File: config.mk
export PLATFORM = ihp-sg13g2
export DESIGN_NAME = mc_ctrl
export DESIGN_NICKNAME = d
export VERILOG_FILES = /design/src/rtl/mc_ctrl.sv
export SDC_FILE = /design/constraint.sdc
export NUM_CORES = 1
export LEC_CHECK = 0
export BUFFER_PORTS_ARGS = -buffer_cell sg13g2_buf_1
export CAP_MARGIN = 20
export CORE_AREA = 18 18 81 84
export CTS_BUF_LIST = sg13g2_buf_2 sg13g2_buf_4 sg13g2_buf_8
export DETAILED_ROUTE_END_ITERATION = 8
export DIE_AREA = 0 0 99 102
export GPL_TIMING_DRIVEN = 0
export PLACE_DENSITY_LB_ADDON = 0.15
export SETUP_SLACK_MARGIN = 0.02
export SYNTH_ARGS = -nofsm -noshare
export SYNTH_HDL_FRONTEND = slang
export SYNTH_SLANG_ARGS = --single-unit
File: constraint.sdc
create_clock -name CLK -period 1.3 [get_ports CLK]
set_input_delay 0.13 -clock CLK [delete_from_list [all_inputs] [get_ports CLK]]
set_output_delay 0.13 -clock CLK [all_outputs]
set_load 0.03 [all_outputs]
File: src/rtl/mc_ctrl.sv
// Multi-cycle main control FSM: sequences fetch/decode/execute/memory/write-back over a shared datapath.
// Latency: R/addi/sw 4 cycles, lw 5, beq/j 3, illegal 2, plus one cycle per MemReady=0 in a memory state.
// Backpressure: FETCH/MEMRD/MEMWR hold state and keep the request steady while MemReady=0.
module mc_ctrl (
  input  logic       CLK,
  input  logic       RST,
  input  logic [5:0] Op,
  input  logic       Zero,
  input  logic       MemReady,
  output logic       PCWrite,
  output logic       PCWriteCond,
  output logic       IorD,
  output logic       MemRead,
  output logic       MemWrite,
  output logic       IRWrite,
  output logic       MemtoReg,
  output logic       RegDst,
  output logic       RegWrite,
  output logic       ALUSrcA,
  output logic [1:0] ALUSrcB,
  output logic [1:0] ALUOp,
  output logic [1:0] PCSource,
  output logic [3:0] State,
  output logic       Illegal
);

  localparam logic [3:0] FETCH  = 4'd0;
  localparam logic [3:0] DECODE = 4'd1;
  localparam logic [3:0] MEMADR = 4'd2;
  localparam logic [3:0] MEMRD  = 4'd3;
  localparam logic [3:0] MEMWB  = 4'd4;
  localparam logic [3:0] MEMWR  = 4'd5;
  localparam logic [3:0] EXEC   = 4'd6;
  localparam logic [3:0] RWB    = 4'd7;
  localparam logic [3:0] BRANCH = 4'd8;
  localparam logic [3:0] JUMP   = 4'd9;
  localparam logic [3:0] ADDIEX = 4'd10;
  localparam logic [3:0] ADDIWB = 4'd11;

  localparam logic [5:0] OP_R    = 6'h00;
  localparam logic [5:0] OP_J    = 6'h02;
  localparam logic [5:0] OP_BEQ  = 6'h04;
  localparam logic [5:0] OP_ADDI = 6'h08;
  localparam logic [5:0] OP_LW   = 6'h23;
  localparam logic [5:0] OP_SW   = 6'h2B;

  logic [3:0] state;
  logic [3:0] state_nxt;

  // Zero only qualifies PCWriteCond in the datapath; the FSM never branches on it.
  logic zero_unused;
  assign zero_unused = Zero;

  // Next-state selection from the current step, opcode and memory handshake.
  always_comb begin
    state_nxt = FETCH;
    case (state)
      FETCH:  state_nxt = MemReady ? DECODE : FETCH;
      DECODE: begin
        case (Op)
          OP_LW, OP_SW: state_nxt = MEMADR;
          OP_R:         state_nxt = EXEC;
          OP_BEQ:       state_nxt = BRANCH;
          OP_J:         state_nxt = JUMP;
          OP_ADDI:      state_nxt = ADDIEX;
          default:      state_nxt = FETCH;
        endcase
      end
      MEMADR: begin
        if (Op == OP_LW)      state_nxt = MEMRD;
        else if (Op == OP_SW) state_nxt = MEMWR;
        else                  state_nxt = FETCH;
      end
      MEMRD:  state_nxt = MemReady ? MEMWB : MEMRD;
      MEMWB:  state_nxt = FETCH;
      MEMWR:  state_nxt = MemReady ? FETCH : MEMWR;
      EXEC:   state_nxt = RWB;
      RWB:    state_nxt = FETCH;
      BRANCH: state_nxt = FETCH;
      JUMP:   state_nxt = FETCH;
      ADDIEX: state_nxt = ADDIWB;
      ADDIWB: state_nxt = FETCH;
      default: state_nxt = FETCH;
    endcase
  end

  // State register; reset aborts any instruction in flight and restarts at FETCH.
  always_ff @(posedge CLK) begin
    if (RST) state <= FETCH;
    else     state <= state_nxt;
  end

  // Moore control decode, with fetch strobes qualified by MemReady and everything forced low in reset.
  always_comb begin
    PCWrite     = 1'b0;
    PCWriteCond = 1'b0;
    IorD        = 1'b0;
    MemRead     = 1'b0;
    MemWrite    = 1'b0;
    IRWrite     = 1'b0;
    MemtoReg    = 1'b0;
    RegDst      = 1'b0;
    RegWrite    = 1'b0;
    ALUSrcA     = 1'b0;
    ALUSrcB     = 2'd0;
    ALUOp       = 2'd0;
    PCSource    = 2'd0;
    Illegal     = 1'b0;
    State       = state;
    case (state)
      FETCH: begin
        MemRead = 1'b1;
        ALUSrcB = 2'd1;
        IRWrite = MemReady;
        PCWrite = MemReady;
      end
      DECODE: begin
        ALUSrcB = 2'd3;
        Illegal = !(Op == OP_R || Op == OP_J || Op == OP_BEQ ||
                    Op == OP_ADDI || Op == OP_LW || Op == OP_SW);
      end
      MEMADR: begin
        ALUSrcA = 1'b1;
        ALUSrcB = 2'd2;
      end
      MEMRD: begin
        MemRead = 1'b1;
        IorD    = 1'b1;
      end
      MEMWB: begin
        RegWrite = 1'b1;
        MemtoReg = 1'b1;
      end
      MEMWR: begin
        MemWrite = 1'b1;
        IorD     = 1'b1;
      end
      EXEC: begin
        ALUSrcA = 1'b1;
        ALUOp   = 2'd2;
      end
      RWB: begin
        RegWrite = 1'b1;
        RegDst   = 1'b1;
      end
      BRANCH: begin
        ALUSrcA     = 1'b1;
        ALUOp       = 2'd1;
        PCWriteCond = 1'b1;
        PCSource    = 2'd1;
      end
      JUMP: begin
        PCWrite  = 1'b1;
        PCSource = 2'd2;
      end
      ADDIEX: begin
        ALUSrcA = 1'b1;
        ALUSrcB = 2'd2;
      end
      ADDIWB: begin
        RegWrite = 1'b1;
      end
      default: ;
    endcase
    if (RST) begin
      PCWrite     = 1'b0;
      PCWriteCond = 1'b0;
      IorD        = 1'b0;
      MemRead     = 1'b0;
      MemWrite    = 1'b0;
      IRWrite     = 1'b0;
      MemtoReg    = 1'b0;
      RegDst      = 1'b0;
      RegWrite    = 1'b0;
      ALUSrcA     = 1'b0;
      ALUSrcB     = 2'd0;
      ALUOp       = 2'd0;
      PCSource    = 2'd0;
      Illegal     = 1'b0;
      State       = 4'd0;
    end
  end

endmodule
Yosys cells after proc, flatten, opt, wreduce, memory -nomap -nowiden:

Index checks and enable logic that the tools add are counted.

* bits of input ports: 10
* output and inout port bits: 21
* word-level logic and storage cells: 67
* register bits: 4

* equal/unequal tests: 16
* multiplexer cells: 36
* reduce and logical (&&, ||, !) cells: 14

Operators with widths (number)
* case mux 4 bit (7 select lines): 1
* two-way mux 1 bit: 22
* case mux 4 bit (5 select lines): 1
* == test 4 x 3 -> 1 bit, second input constant: 4
* == test 4 bit, second input constant: 4
* == test 6 bit, second input constant: 2
* two-way mux 3 bit: 4
* == test 4 x 2 -> 1 bit, second input constant: 2
* case mux 2 bit (2 select lines): 2
* OR reduction 2 bit: 4
* == test 6 x 2 -> 1 bit, second input constant: 1
* == test 6 x 3 -> 1 bit, second input constant: 1
* == test 6 x 4 -> 1 bit, second input constant: 1
* logical NOT 6 bit: 1
* two-way mux 2 bit: 3
* case mux 2 bit (3 select lines): 1
* logical OR 1 bit: 5
* == test 4 x 1 -> 1 bit, second input constant: 1
* logical NOT 4 bit: 1
* two-way mux 4 bit: 1
* OR reduction 4 bit: 1
* OR reduction 3 bit: 1
* case mux 1 bit (2 select lines): 1
* logical NOT 1 bit: 1

Longest topological paths before layout:

Gate-level depths: netlist (run 1).

* depth in word-level cells: 9
* gate-level depth with buffers: 5

Worst setup path before layout (run 1):

No wires, ideal clock.

* kind: register to output
* start: register state[2]
* end: output port ALUOp[0]
* stages on the path, launching flop included: 5
* setup slack: -17 ps
* arrival: 1187 ps
* data required time: 1170 ps
* path through: dfrbpq_1 > buf_8 > buf_1 > nor4_1 > buf_1

* cells in the longest elaborated chain, start to end: 3
* elaborated cells between the ends (all ways): 4
* those cells by class: eq/ne: 2; mux: 2

RTL lines
* from (decl): RTL line 47 `logic [3:0] state;`
* from (signal assigned): RTL line 90 `else state <= state_nxt;`
* == test 4 bit / == test 4 x 3 -> 1 bit (equally long branches): RTL line 110 `case (state)`
* case mux 2 bit (2 select lines) (*): RTL line 110
* two-way mux 2 bit (*): RTL line 165 `if (RST) begin`
* to (decl): RTL line 21 `output logic [1:0] ALUOp,`

Mark *: on every way between the ends. The rest lies on a longest branch, timed or not.

Worst setup path after layout (run 1):

* start: register state[0]
* end: output port ALUSrcB[1]

* cells in the longest elaborated chain, start to end: 4
* elaborated cells between the ends (all ways): 7
* those cells by class: eq/ne: 3; mux: 2; reduce/logical: 2

RTL lines
* == test 4 bit / == test 4 x 2 -> 1 bit (equally long branches): RTL line 110
* OR reduction 2 bit (no line)
* case mux 2 bit (3 select lines) (*): RTL line 110
* two-way mux 2 bit (*): RTL line 165
* to (decl): RTL line 20 `output logic [1:0] ALUSrcB,`

Marked as above.

==> results of run 1 <==
==> synthesized netlist by cell type, drive strengths merged <==
master,number,area (sq um)
a21o,1,12.7
and2,6,54.4
or4,2,29.0
and3,2,25.4
xor2,1,14.5
inv,7,39.9
buf,8,87.1
mux2,1,18.1
a22oi,3,32.5
dfrbpq,4,196
or2,3,27.2
nand2,2,14.5
a21oi,8,72.6
and4,1,14.5
nor2b,4,36.3
or3,1,12.7
nor4,5,76.2
a221oi,1,14.5
nor2,9,65.3
nor3,8,79.8
nand3,4,36.3
o21ai,9,81.6
nand2b,3,38.1
tiehi,1,7.26
xnor2,1,14.5
==> critical path: cells and delay by family, from the launching register on <==
kind	cells	cell delay [ns]
buffers and inverters	5	0.50
flip-flops	1	0.19
AND/OR/NAND/NOR	2	0.13
AO/OA/AOI/OAI	1	0.09
==> layer usage <==
layer / part of all wire / track usage / wire length (um)
Metal4: 0.011 / 0 / 34
Metal5: 0 / 0 / 0
Metal3: 0.41 / 0.0706 / 1260
Metal2: 0.58 / 0.110 / 1770
==> metrics by stage <==
step	utilization	worst slack, ns	std cells	cell area, sq um
5_1_grt	0.382	0.0229	137	1530
3_3_place_gp	0.333	0.210	126	1340
3_5_place_dp	0.346	0.0431	133	1390
6_report	0.382	0.112	137	1530
4_1_cts	0.358	0.0333	136	1440
2_1_floorplan	-	0.139	98	1130
==> timing repair <==
item                                    in CTS  in global routing
endpoints found under the setup margin      14                 13
setup buffers                                0                  1
gates resized for setup                     11                 15
pin swaps                                    1                  1
==> final timing paths <==
path              cells past startpoint  startpoint          to
setup / recovery                      8    state[0]  ALUSrcB[1]
hold / removal                        3       Op[4]    state[3]
setup reg to reg                      7    state[1]    state[2]
hold reg to reg                       3    state[3]    state[3]
==> final cells by class <==
cell class	count	area (sq um)	area share
multi-input combinational	75	804	0.524
timing repair buffer	36	334	0.218
sequential	4	196	0.128
buffer	8	103	0.0675
inverter	7	39.9	0.0260
tie	4	29.0	0.0189
clock buffer	3	27.2	0.0178
==> logic make-up after synthesis <==
family                 synth area share
AO/OA/AOI/OAI                     0.194
XOR/XNOR                         0.0264
buffers and inverters             0.115
flip-flops                        0.178
multiplexers                     0.0165
other                           0.00659
AND/OR/NAND/NOR                   0.463
==> power by group through the flow <==
| stage | logic, W | registers (W) | clock network, W |
|---|---|---|---|
| floorplan | 0.0000526 | 0.000171 | 0 |
| detailed placement | 0.0000809 | 0.000172 | 0 |
| global placement | 0.0000783 | 0.000172 | 0 |
| CTS | 0.0000829 | 0.000170 | 0.0000794 |
| finish | 0.0000872 | 0.000170 | 0.0000754 |
| global route | 0.0000965 | 0.000170 | 0.0000883 |
==> metrics.md, run 1 <==
| Metric | Value |
|---|---|
| Outcome | complete, no violations |
| GP Congestion | a little under 0.5 |
| Netlist cell types | 32 |
| First-pass GRT wire length | about 5 mm |
| Initial Utilization | 0.275 |
| CP max FO | 8 |
| RSZ-0062 raised after global routing | no |
| Endpoints failing hold | 0 |
| Share of layout cells above drive strength 1 | 0.248 |
| Cell Chain, Critical Path | buf_4, buf_4, nand2b_2, buf_4, o21ai_1, inv_1, nor3_2, buf_2 |
| Drt pass-1 iters | 4 |
| Clock latency on the worst-skew pair | around 0.13 ns |
| Crit start category | flip-flop |
| Die area | roughly 10000 sq um |
| Post-DP HPWL | between 2 and 2.5 mm |
| Min-delay worst type | in -> reg |
| Avg Inst Size Synth | between 10 and 15 sq um |
| Clock buffer count from CTS | 3 |
| Switching pwr | between 0.00008 and 0.00009 W |
| Largest Register | state |
| Nets | 149 |
| Max-fanout violation count | 0 |
| Fmax achieved | 841 MHz |
| Worst path required time | about 1.2 ns |
| Relative slew slack | 0.920 |
| CP max-delay cell | dfrbpq_1 |
| Leakage | around 160 nW |
| Drt total wl | roughly 3.1 mm |
| Root buffer cell | buf_2 |
| Drt initial violations | between 40 and 50 |
| Worst-path clk slew | 0.03 ns |
| Post-route setup TNS | 0 ns |
| Die Span X | between 90 and 100 um |
| Antenna Nets Post-Route | 0 |
| Max reg flops | 4 |
| Minimum clock period | ~1.2 ns |
| DR vias/cell | between 5 and 6 |
| N_taps | 0 |
| DRC Markers | 0 |
| Regs by FF count | state (4) |
| Clk network pwr share | 0.227 |
| Tot Pwr | around 0.00033 W |
| # hold bufs at CTS | 0 |
| # setup viols final | 0 |
| Worst Setup Path Type | reg -> out |
| Pins Over Slew Limit | 0 |
| Yosys warns | 1 |
| Period utilisation layout | 0.914 |
| Syn Std Cell Area | between 1000 and 1500 sq um |
| Most frequent cells in the layout | buf_1 (24), buf_2 (13), nor2_1 (9), o21ai_1 (9), a21oi_1 (8) |
| Hold WS | 0.325 ns |
| Sequential fraction of the synthesis area | 0.178 |
| Die H | approximately 100 um |
| Largest net degree at the start of global routing | 9 |
| Type of destination of the critical path | output port |
| Int Pwr | about 0.00025 W |
| Routed vias | ~750 |
| Site Rows | 17 |
| Commonest non-fill, non-tap cell in the layout | buf_1 |
| Avg WL per Cell | 22.4 um |
| Post-Syn Instances | between 90 and 100 |
| Worst reg-to-reg setup slack | 0.26 ns |
| H-tree depth | 1 |
| Least-Margin Pin Slew | 0.201 ns |
| Power Density | roughly 220 nW/um^2 |
| FILL cells | between 200 and 300 |
| CP peak stage delay | about 0.19 ns |
| Switching Share | 0.255 |
| Critical path's most frequent cell | buf_4 |
| TritonCTS Sinks | 4 |
| Number of port buffers | 28 |
| Sequential power share | 0.511 |
| Initial antenna violation count | 0 |
| VDD IR max | 1130 uV |
| Skew final | between 0.002 and 0.003 ns |
| Core area | approximately 4000 sq um |
| CP Data Arrival Time | 1.06 ns |
| Max Cap Viol | 0 |
| #FFs+latches synth | 4 |
| Vias in the first global route | just under 800 |
| CTS tree | built |
| Total I/O pin count | 31 |
| Grt total ovfl | 0 |
| Bufs on Longest Clock Path | 2 |
| Overall Global Routing Usage | 0.0443 |
| Power share of the combinational group | 0.262 |
| Syn-to-layout area delta | 39.2% |
| N_diodes | 0 |
Power figures use the tool's default switching activity.
==> inputs of run 2 (changes only) <==
- CORE_AREA: 18 18 81 84 -> 35 35 98 101
- DIE_AREA: 0 0 99 102 -> 0 0 133 136
==> run 2 against run 1 <==
Against the previous run:
- combinational power increased by 1%
- count of clock-buffer cells in the layout did not move
- sequential power hardly changed
- non-clock buffer count up 4
- final cell count increased by 2.9%
- core utilization is 2.1 points higher
- first-iteration DRC count down 52%
- clock skew is essentially flat
- sequential share of layout area is the same
- fmax fell by 0.63%
- flip-flop and latch count did not move
- critical endpoint unchanged
- largest cell class unchanged
- highest routed layer unchanged
==> metrics.md, run 2 (synthesized netlist as in run 1, its figures left out) <==
| Metric | Value |
|---|---|
| Total I/O pin count | 31 (unchanged) |
| Largest net degree at the start of global routing | 9 (unchanged) |
| CTS tree | built |
| Least-Margin Pin Slew | 0.217 ns (+0.0159 ns) |
| TritonCTS Sinks | 4 (unchanged) |
| # setup viols final | 0 (unchanged) |
| DRC Markers | 0 (unchanged) |
| Max-fanout violation count | 0 (unchanged) |
| GP Congestion | 0.535 (+9.4%) |
| Period utilisation layout | 0.920 (+0.00580) |
| Leakage | 144 nW (-9.6%) |
| Max Cap Viol | 0 (unchanged) |
| Vias in the first global route | 823 (+4.3%) |
| Critical path's most frequent cell | buf_4 |
| Root buffer cell | buf_2 |
| Clock buffer count from CTS | 3 (unchanged) |
| Avg WL per Cell | 26.0 um (+16%) |
| Largest Register | state |
| Crit start category | flip-flop |
| Most frequent cells in the layout | buf_1 (26), buf_2 (17), o21ai_1 (9) |
| Core area | 3800 sq um (-5.2%) |
| Nets | 153 (+2.7%) |
| Initial antenna violation count | 0 (unchanged) |
| N_taps | 0 (unchanged) |
| Hold WS | 0.337 ns (+0.0119 ns) |
| DR vias/cell | 5.58 (+2.2%) |
| N_diodes | 0 (unchanged) |
| FILL cells | 275 (-3.2%) |
| Overall Global Routing Usage | 0.0270 (-0.0173) |
| Type of destination of the critical path | output port |
| Worst Setup Path Type | reg -> out |
| CP Data Arrival Time | 1.07 ns (about the same) |
| Bufs on Longest Clock Path | 2 (unchanged) |
| H-tree depth | 1 (unchanged) |
| Die Span X | 133 um (+34%) |
| Worst path required time | 1.17 ns (about the same) |
| Worst-path clk slew | 0.03 ns (about the same) |
| Skew final | 0.00335 ns (+0.000499 ns) |
| RSZ-0062 raised after global routing | no |
| Placed Instances | 133 (unchanged) |
| CP peak stage delay | 0.19 ns (about the same) |
| Max reg flops | 4 (unchanged) |
| # hold bufs at CTS | 0 (unchanged) |
| Number of port buffers | 28 (unchanged) |
| Relative slew slack | 0.913 (-0.00634) |
| Power Density | 218 nW/um^2 (+0.37%) |
| CP max-delay cell | dfrbpq_1 |
| Outcome | complete, no violations |
| Syn-to-layout area delta | 39.2% (unchanged) |
| Minimum clock period | 1.20 ns (+0.00754 ns) |
| Drt total wl | 3.66 mm (+19%) |
| Antenna Nets Post-Route | 0 (unchanged) |
| Die H | 136 um (+33%) |
| Drt pass-1 iters | 4 (unchanged) |
| Post-DP HPWL | 2.97 mm (+20%) |
| Post-route setup TNS | 0 ns (unchanged) |
| Share of layout cells above drive strength 1 | 0.255 (+0.00714) |
| Regs by FF count | state (4) |
| Initial Utilization | 0.290 (+0.0149) |
| Die area | 18100 sq um (+79%) |
| VDD IR max | 960 uV (-15%) |
| Clock latency on the worst-skew pair | 0.14 ns (about the same) |
| Commonest non-fill, non-tap cell in the layout | buf_1 |
| Finished Layout Cells | 141 (+2.9%) |
| Site Rows | 16 (-1) |
| Pins Over Slew Limit | 0 (unchanged) |
| Cell Chain, Critical Path | buf_4, buf_4, nand2b_2, buf_4, o21ai_1, inv_1, nor3_1, buf_2 |
| Endpoints failing hold | 0 (unchanged) |
| Fmax achieved | 836 MHz (-0.63%) |
| CP max FO | 8 (unchanged) |
| Grt total ovfl | 0 (unchanged) |
| Min-delay worst type | in -> reg |
| First-pass GRT wire length | 5.46 mm (+9.5%) |
| Routed vias | 787 (+5.2%) |
| Drt initial violations | 22 (-52%) |
[run 2: cell count changes in the layout (fill, tap and decap cells not counted)]
| cell | delta |
|---|---|
| buf_2 | +4 |
| buf_8 | -2 |
| nor3_1 | +1 |
| nor3_2 | -1 |
| buf_1 | +2 |
| nor2_2 | +1 |
| nor2_1 | -1 |
[run 2: timing repair]
item                       CTS  global route
resized for setup           15            10
setup endpoints to repair   14            12
pin swaps                    1             3
setup buffers                3             2
[run 2: per-stage QoR]
stage	worst slack [ns]	utilization	cell area [sq um]	total power (W)
floorplan	0.139	-	1130	0.000224
global placement	0.223	0.352	1340	0.000251
detailed placement	0.00357	0.365	1390	0.000254
CTS	0.0134	0.389	1480	0.000335
global route	0.0108	0.403	1530	0.000357
finish	0.104	0.403	1530	0.000334
[run 2: report_power, final]
group	internal, W	total, W	switching, W
sequential	0.000169	0.000170	0.00000100
clock	0.0000450	0.0000756	0.0000305
combinational	0.0000345	0.0000883	0.0000537
[run 2: worst paths after layout]
| check | slack (ns) | endpoint | from | cells past startpoint |
|---|---|---|---|---|
| min | 0.34 | state[2] | Op[3] | 3 |
| max reg2reg | 0.24 | state[2] | state[1] | 7 |
| max | 0.10 | ALUSrcB[1] | state[0] | 8 |
| min reg2reg | 0.52 | state[3] | state[3] | 3 |
[run 2: layout make-up]
class | instances | area [sq um] | share of cell area
inverters | 7 | 39.9 | 0.0260
tie cells | 4 | 29.0 | 0.0189
plain buffers | 8 | 88.9 | 0.0580
repair buffers | 40 | 352 | 0.230
flip-flops and latches | 4 | 196 | 0.128
clock buffers | 3 | 27.2 | 0.0178
multi-input cells | 75 | 800 | 0.522
[run 2: critical path: cells and delay by family (launching register included)]
family	cells	cell delay, ns
AO/OA/AOI/OAI	1	0.09
AND/OR/NAND/NOR	2	0.14
flip-flops	1	0.19
buffers and inverters	5	0.51
[run 2: routing by layer]
layer,vias to the layer above,wire length (um),global-route usage
Metal1,422,-,-
Metal2,349,1840,0.0644
Metal3,16,1760,0.0457
Metal4,0,58,0
Metal5,-,0,0
==> inputs of run 3 (changes only) <==
- CTS_BUF_LIST: sg13g2_buf_2 sg13g2_buf_4 sg13g2_buf_8 -> sg13g2_buf_8
- PLACE_DENSITY: not set -> 0.5
- PLACE_DENSITY_LB_ADDON: 0.15 -> not set
==> run 3 against run 2 <==
Against the previous run:
- total power grew 40%
- largest cell class unchanged
- largest power group is now clock
- clock power rose to 2.8 times the previous value
- design area is 0.83% lower
- worst hold slack improved by 0.0088 ns
- via count shrank 5.1%
- sequential share of layout area rose by 0.11 points
- non-clock buffer count decreased by 4
- fmax fell by 0.73%
- flip-flop and latch count is the same
- sequential power is essentially flat
- critical path depth fell by 1
- critical path type unchanged
- routed wire length decreased by 1.7%
==> metrics.md, run 3 (synthesized netlist as in run 1, its figures left out) <==
| Metric | Value |
|---|---|
| Worst-path clk slew | 0.02 ns (about the same) |
| First-pass GRT wire length | 5.23 mm (-4.2%) |
| Crit path buffers/inverters | 3 (-2) |
| Leakage | 146 nW (+1.1%) |
| CTS tree | built |
| GP Congestion | 0.526 (-1.6%) |
| Share of layout cells above drive strength 1 | 0.241 (-0.0144) |
| VDD IR max | 1360 uV (+41%) |
| Skew final | 0.0000501 ns (-0.00330 ns) |
| Most frequent cells in the layout | buf_1 (24), buf_2 (15), o21ai_1 (9) |
| Die H | 136 um (unchanged) |
| Routed vias | 747 (-5.1%) |
| Worst path required time | 1.17 ns (about the same) |
| Crit start category | flip-flop |
| Nets | 149 (-2.6%) |
| Minimum clock period | 1.20 ns (+0.00884 ns) |
| Avg WL per Cell | 26.3 um (+1.2%) |
| Period utilisation layout | 0.927 (+0.00680) |
| Placed cell area | 1390 sq um (unchanged) |
| Endpoints failing hold | 0 (unchanged) |
| Antenna Nets Post-Route | 0 (unchanged) |
| CP max FO | 8 (unchanged) |
| DR vias/cell | 5.45 (-2.3%) |
| Total I/O pin count | 31 (unchanged) |
| Regs by FF count | state (4) |
| Sequential cell area | 196 sq um (unchanged) |
| Worst Setup Path Type | reg -> out |
| # setup viols final | 0 (unchanged) |
| Initial Utilization | 0.290 (unchanged) |
| Clock buffer count from CTS | 3 (unchanged) |
| Vias in the first global route | 823 (unchanged) |
| DRC Markers | 0 (unchanged) |
| Initial antenna violation count | 0 (unchanged) |
| Syn-to-layout area delta | 38.1% |
| Min-delay worst type | in -> reg |
| FILL cells | 275 (unchanged) |
| Fmax achieved | 830 MHz (-0.73%) |
| H-tree depth | 1 (unchanged) |
| CP peak stage delay | 0.17 ns (-0.02 ns) |
| Drt pass-1 iters | 4 (unchanged) |
| Overall Global Routing Usage | 0.0258 (-0.00122) |
| Type of destination of the critical path | output port |
| Post-route setup TNS | 0 ns (unchanged) |
| Die Span X | 133 um (unchanged) |
| Drt initial violations | 31 (+41%) |
| Drt total wl | 3.60 mm (-1.7%) |
| Power Density | 307 nW/um^2 (+41%) |
| Max Cap Viol | 0 (unchanged) |
| Largest Register | state |
| Die area | 18100 sq um (unchanged) |
| Site Rows | 16 (unchanged) |
| Max reg flops | 4 (unchanged) |
| RSZ-0062 raised after global routing | no |
| Pins Over Slew Limit | 0 (unchanged) |
| CP Data Arrival Time | 1.07 ns (about the same) |
| Largest net degree at the start of global routing | 9 (unchanged) |
| Bufs on Longest Clock Path | 2 (unchanged) |
| Post-DP HPWL | 3.03 mm (+1.8%) |
| Top delay family on crit path | simple AND/OR/NAND/NOR gates |
| Number of port buffers | 28 (unchanged) |
| Relative slew slack | 0.912 (-0.00118) |
| Final Cell Area | 1520 sq um (-0.83%) |
| Grt total ovfl | 0 (unchanged) |
| N_taps | 0 (unchanged) |
| N_diodes | 0 (unchanged) |
| Root buffer cell | buf_8 |
| Tot Pwr | 0.000467 W (+40%) |
| Clock latency on the worst-skew pair | 0.12 ns (-0.02 ns) |
| CP max-delay cell | dfrbpq_1 |
| Outcome | complete, no violations |
| Critical path's most frequent cell | buf_2 |
| Cell Chain, Critical Path | buf_8, buf_2, nor3_2, nand3_1, a21oi_1, and2_1, buf_2 |
| Core area | 3800 sq um (unchanged) |
| Commonest non-fill, non-tap cell in the layout | buf_1 |
| Max-fanout violation count | 0 (unchanged) |
| Least-Margin Pin Slew | 0.220 ns (+0.00296 ns) |
| # hold bufs at CTS | 0 (unchanged) |
| TritonCTS Sinks | 4 (unchanged) |
| Hold WS | 0.346 ns (+0.00879 ns) |
| Multi-input logic area | 793 sq um (-0.91%) |
==> run 3: changes by cell type in the layout (fill, tap and decap cells not counted), sizes merged <==
cell	delta
buf	-4
==> run 3: through the flow <==
stage | cells | utilization | worst slack, ns
4_1_cts | 136 | 0.389 | 0.0212
6_report | 137 | 0.400 | 0.0952
5_1_grt | 137 | 0.400 | 0.00969
2_1_floorplan | 98 | - | 0.139
3_3_place_gp | 126 | 0.352 | 0.217
3_5_place_dp | 133 | 0.365 | 0.0304
==> run 3: final cells by class <==
class / count / share of cell area
multi-input cells: 75 / 0.521
repair buffers: 36 / 0.200
flip-flops and latches: 4 / 0.129
plain buffers: 8 / 0.0573
clock buffers: 3 / 0.0465
inverters: 7 / 0.0263
tie cells: 4 / 0.0191
==> run 3: report_power, final <==
part | internal, W | total [W] | switching [W]
registers | 0.000170 | 0.000171 | 0.00000111
clock network | 0.000169 | 0.000209 | 0.0000406
logic | 0.0000330 | 0.0000867 | 0.0000536
==> run 3: repair_timing <==
action | 4_1_cts | 5_1_grt
gates cloned | 0 | 0
endpoints found under the hold margin | 0 | 0
pin swaps | 1 | 3
setup endpoints to repair | 14 | 13
gates resized for setup | 11 | 10
setup buffers | 0 | 1
==> run 3: final timing paths <==
path,from,endpoint,cells past startpoint,slack [ns]
worst max-delay path,state[2],Illegal,7,0.1
worst min-delay path,Op[3],state[2],3,0.35
worst max register to register,state[2],state[2],6,0.26
worst min register to register,state[1],state[2],4,0.51
==> run 3: metal layers <==
layer | global-route usage | routed length, um | vias to the layer above
Metal1 | - | - | 415
Metal2 | 0.0596 | 1840 | 326
Metal3 | 0.0451 | 1730 | 6
Metal4 | 0 | 27 | 0
Metal5 | 0 | 0 | -
==> run 3: worst min-delay path: stages <==
cell	delay (ns)
buf_1	0.11
a22oi_1	0.11
a21oi_1	0.07
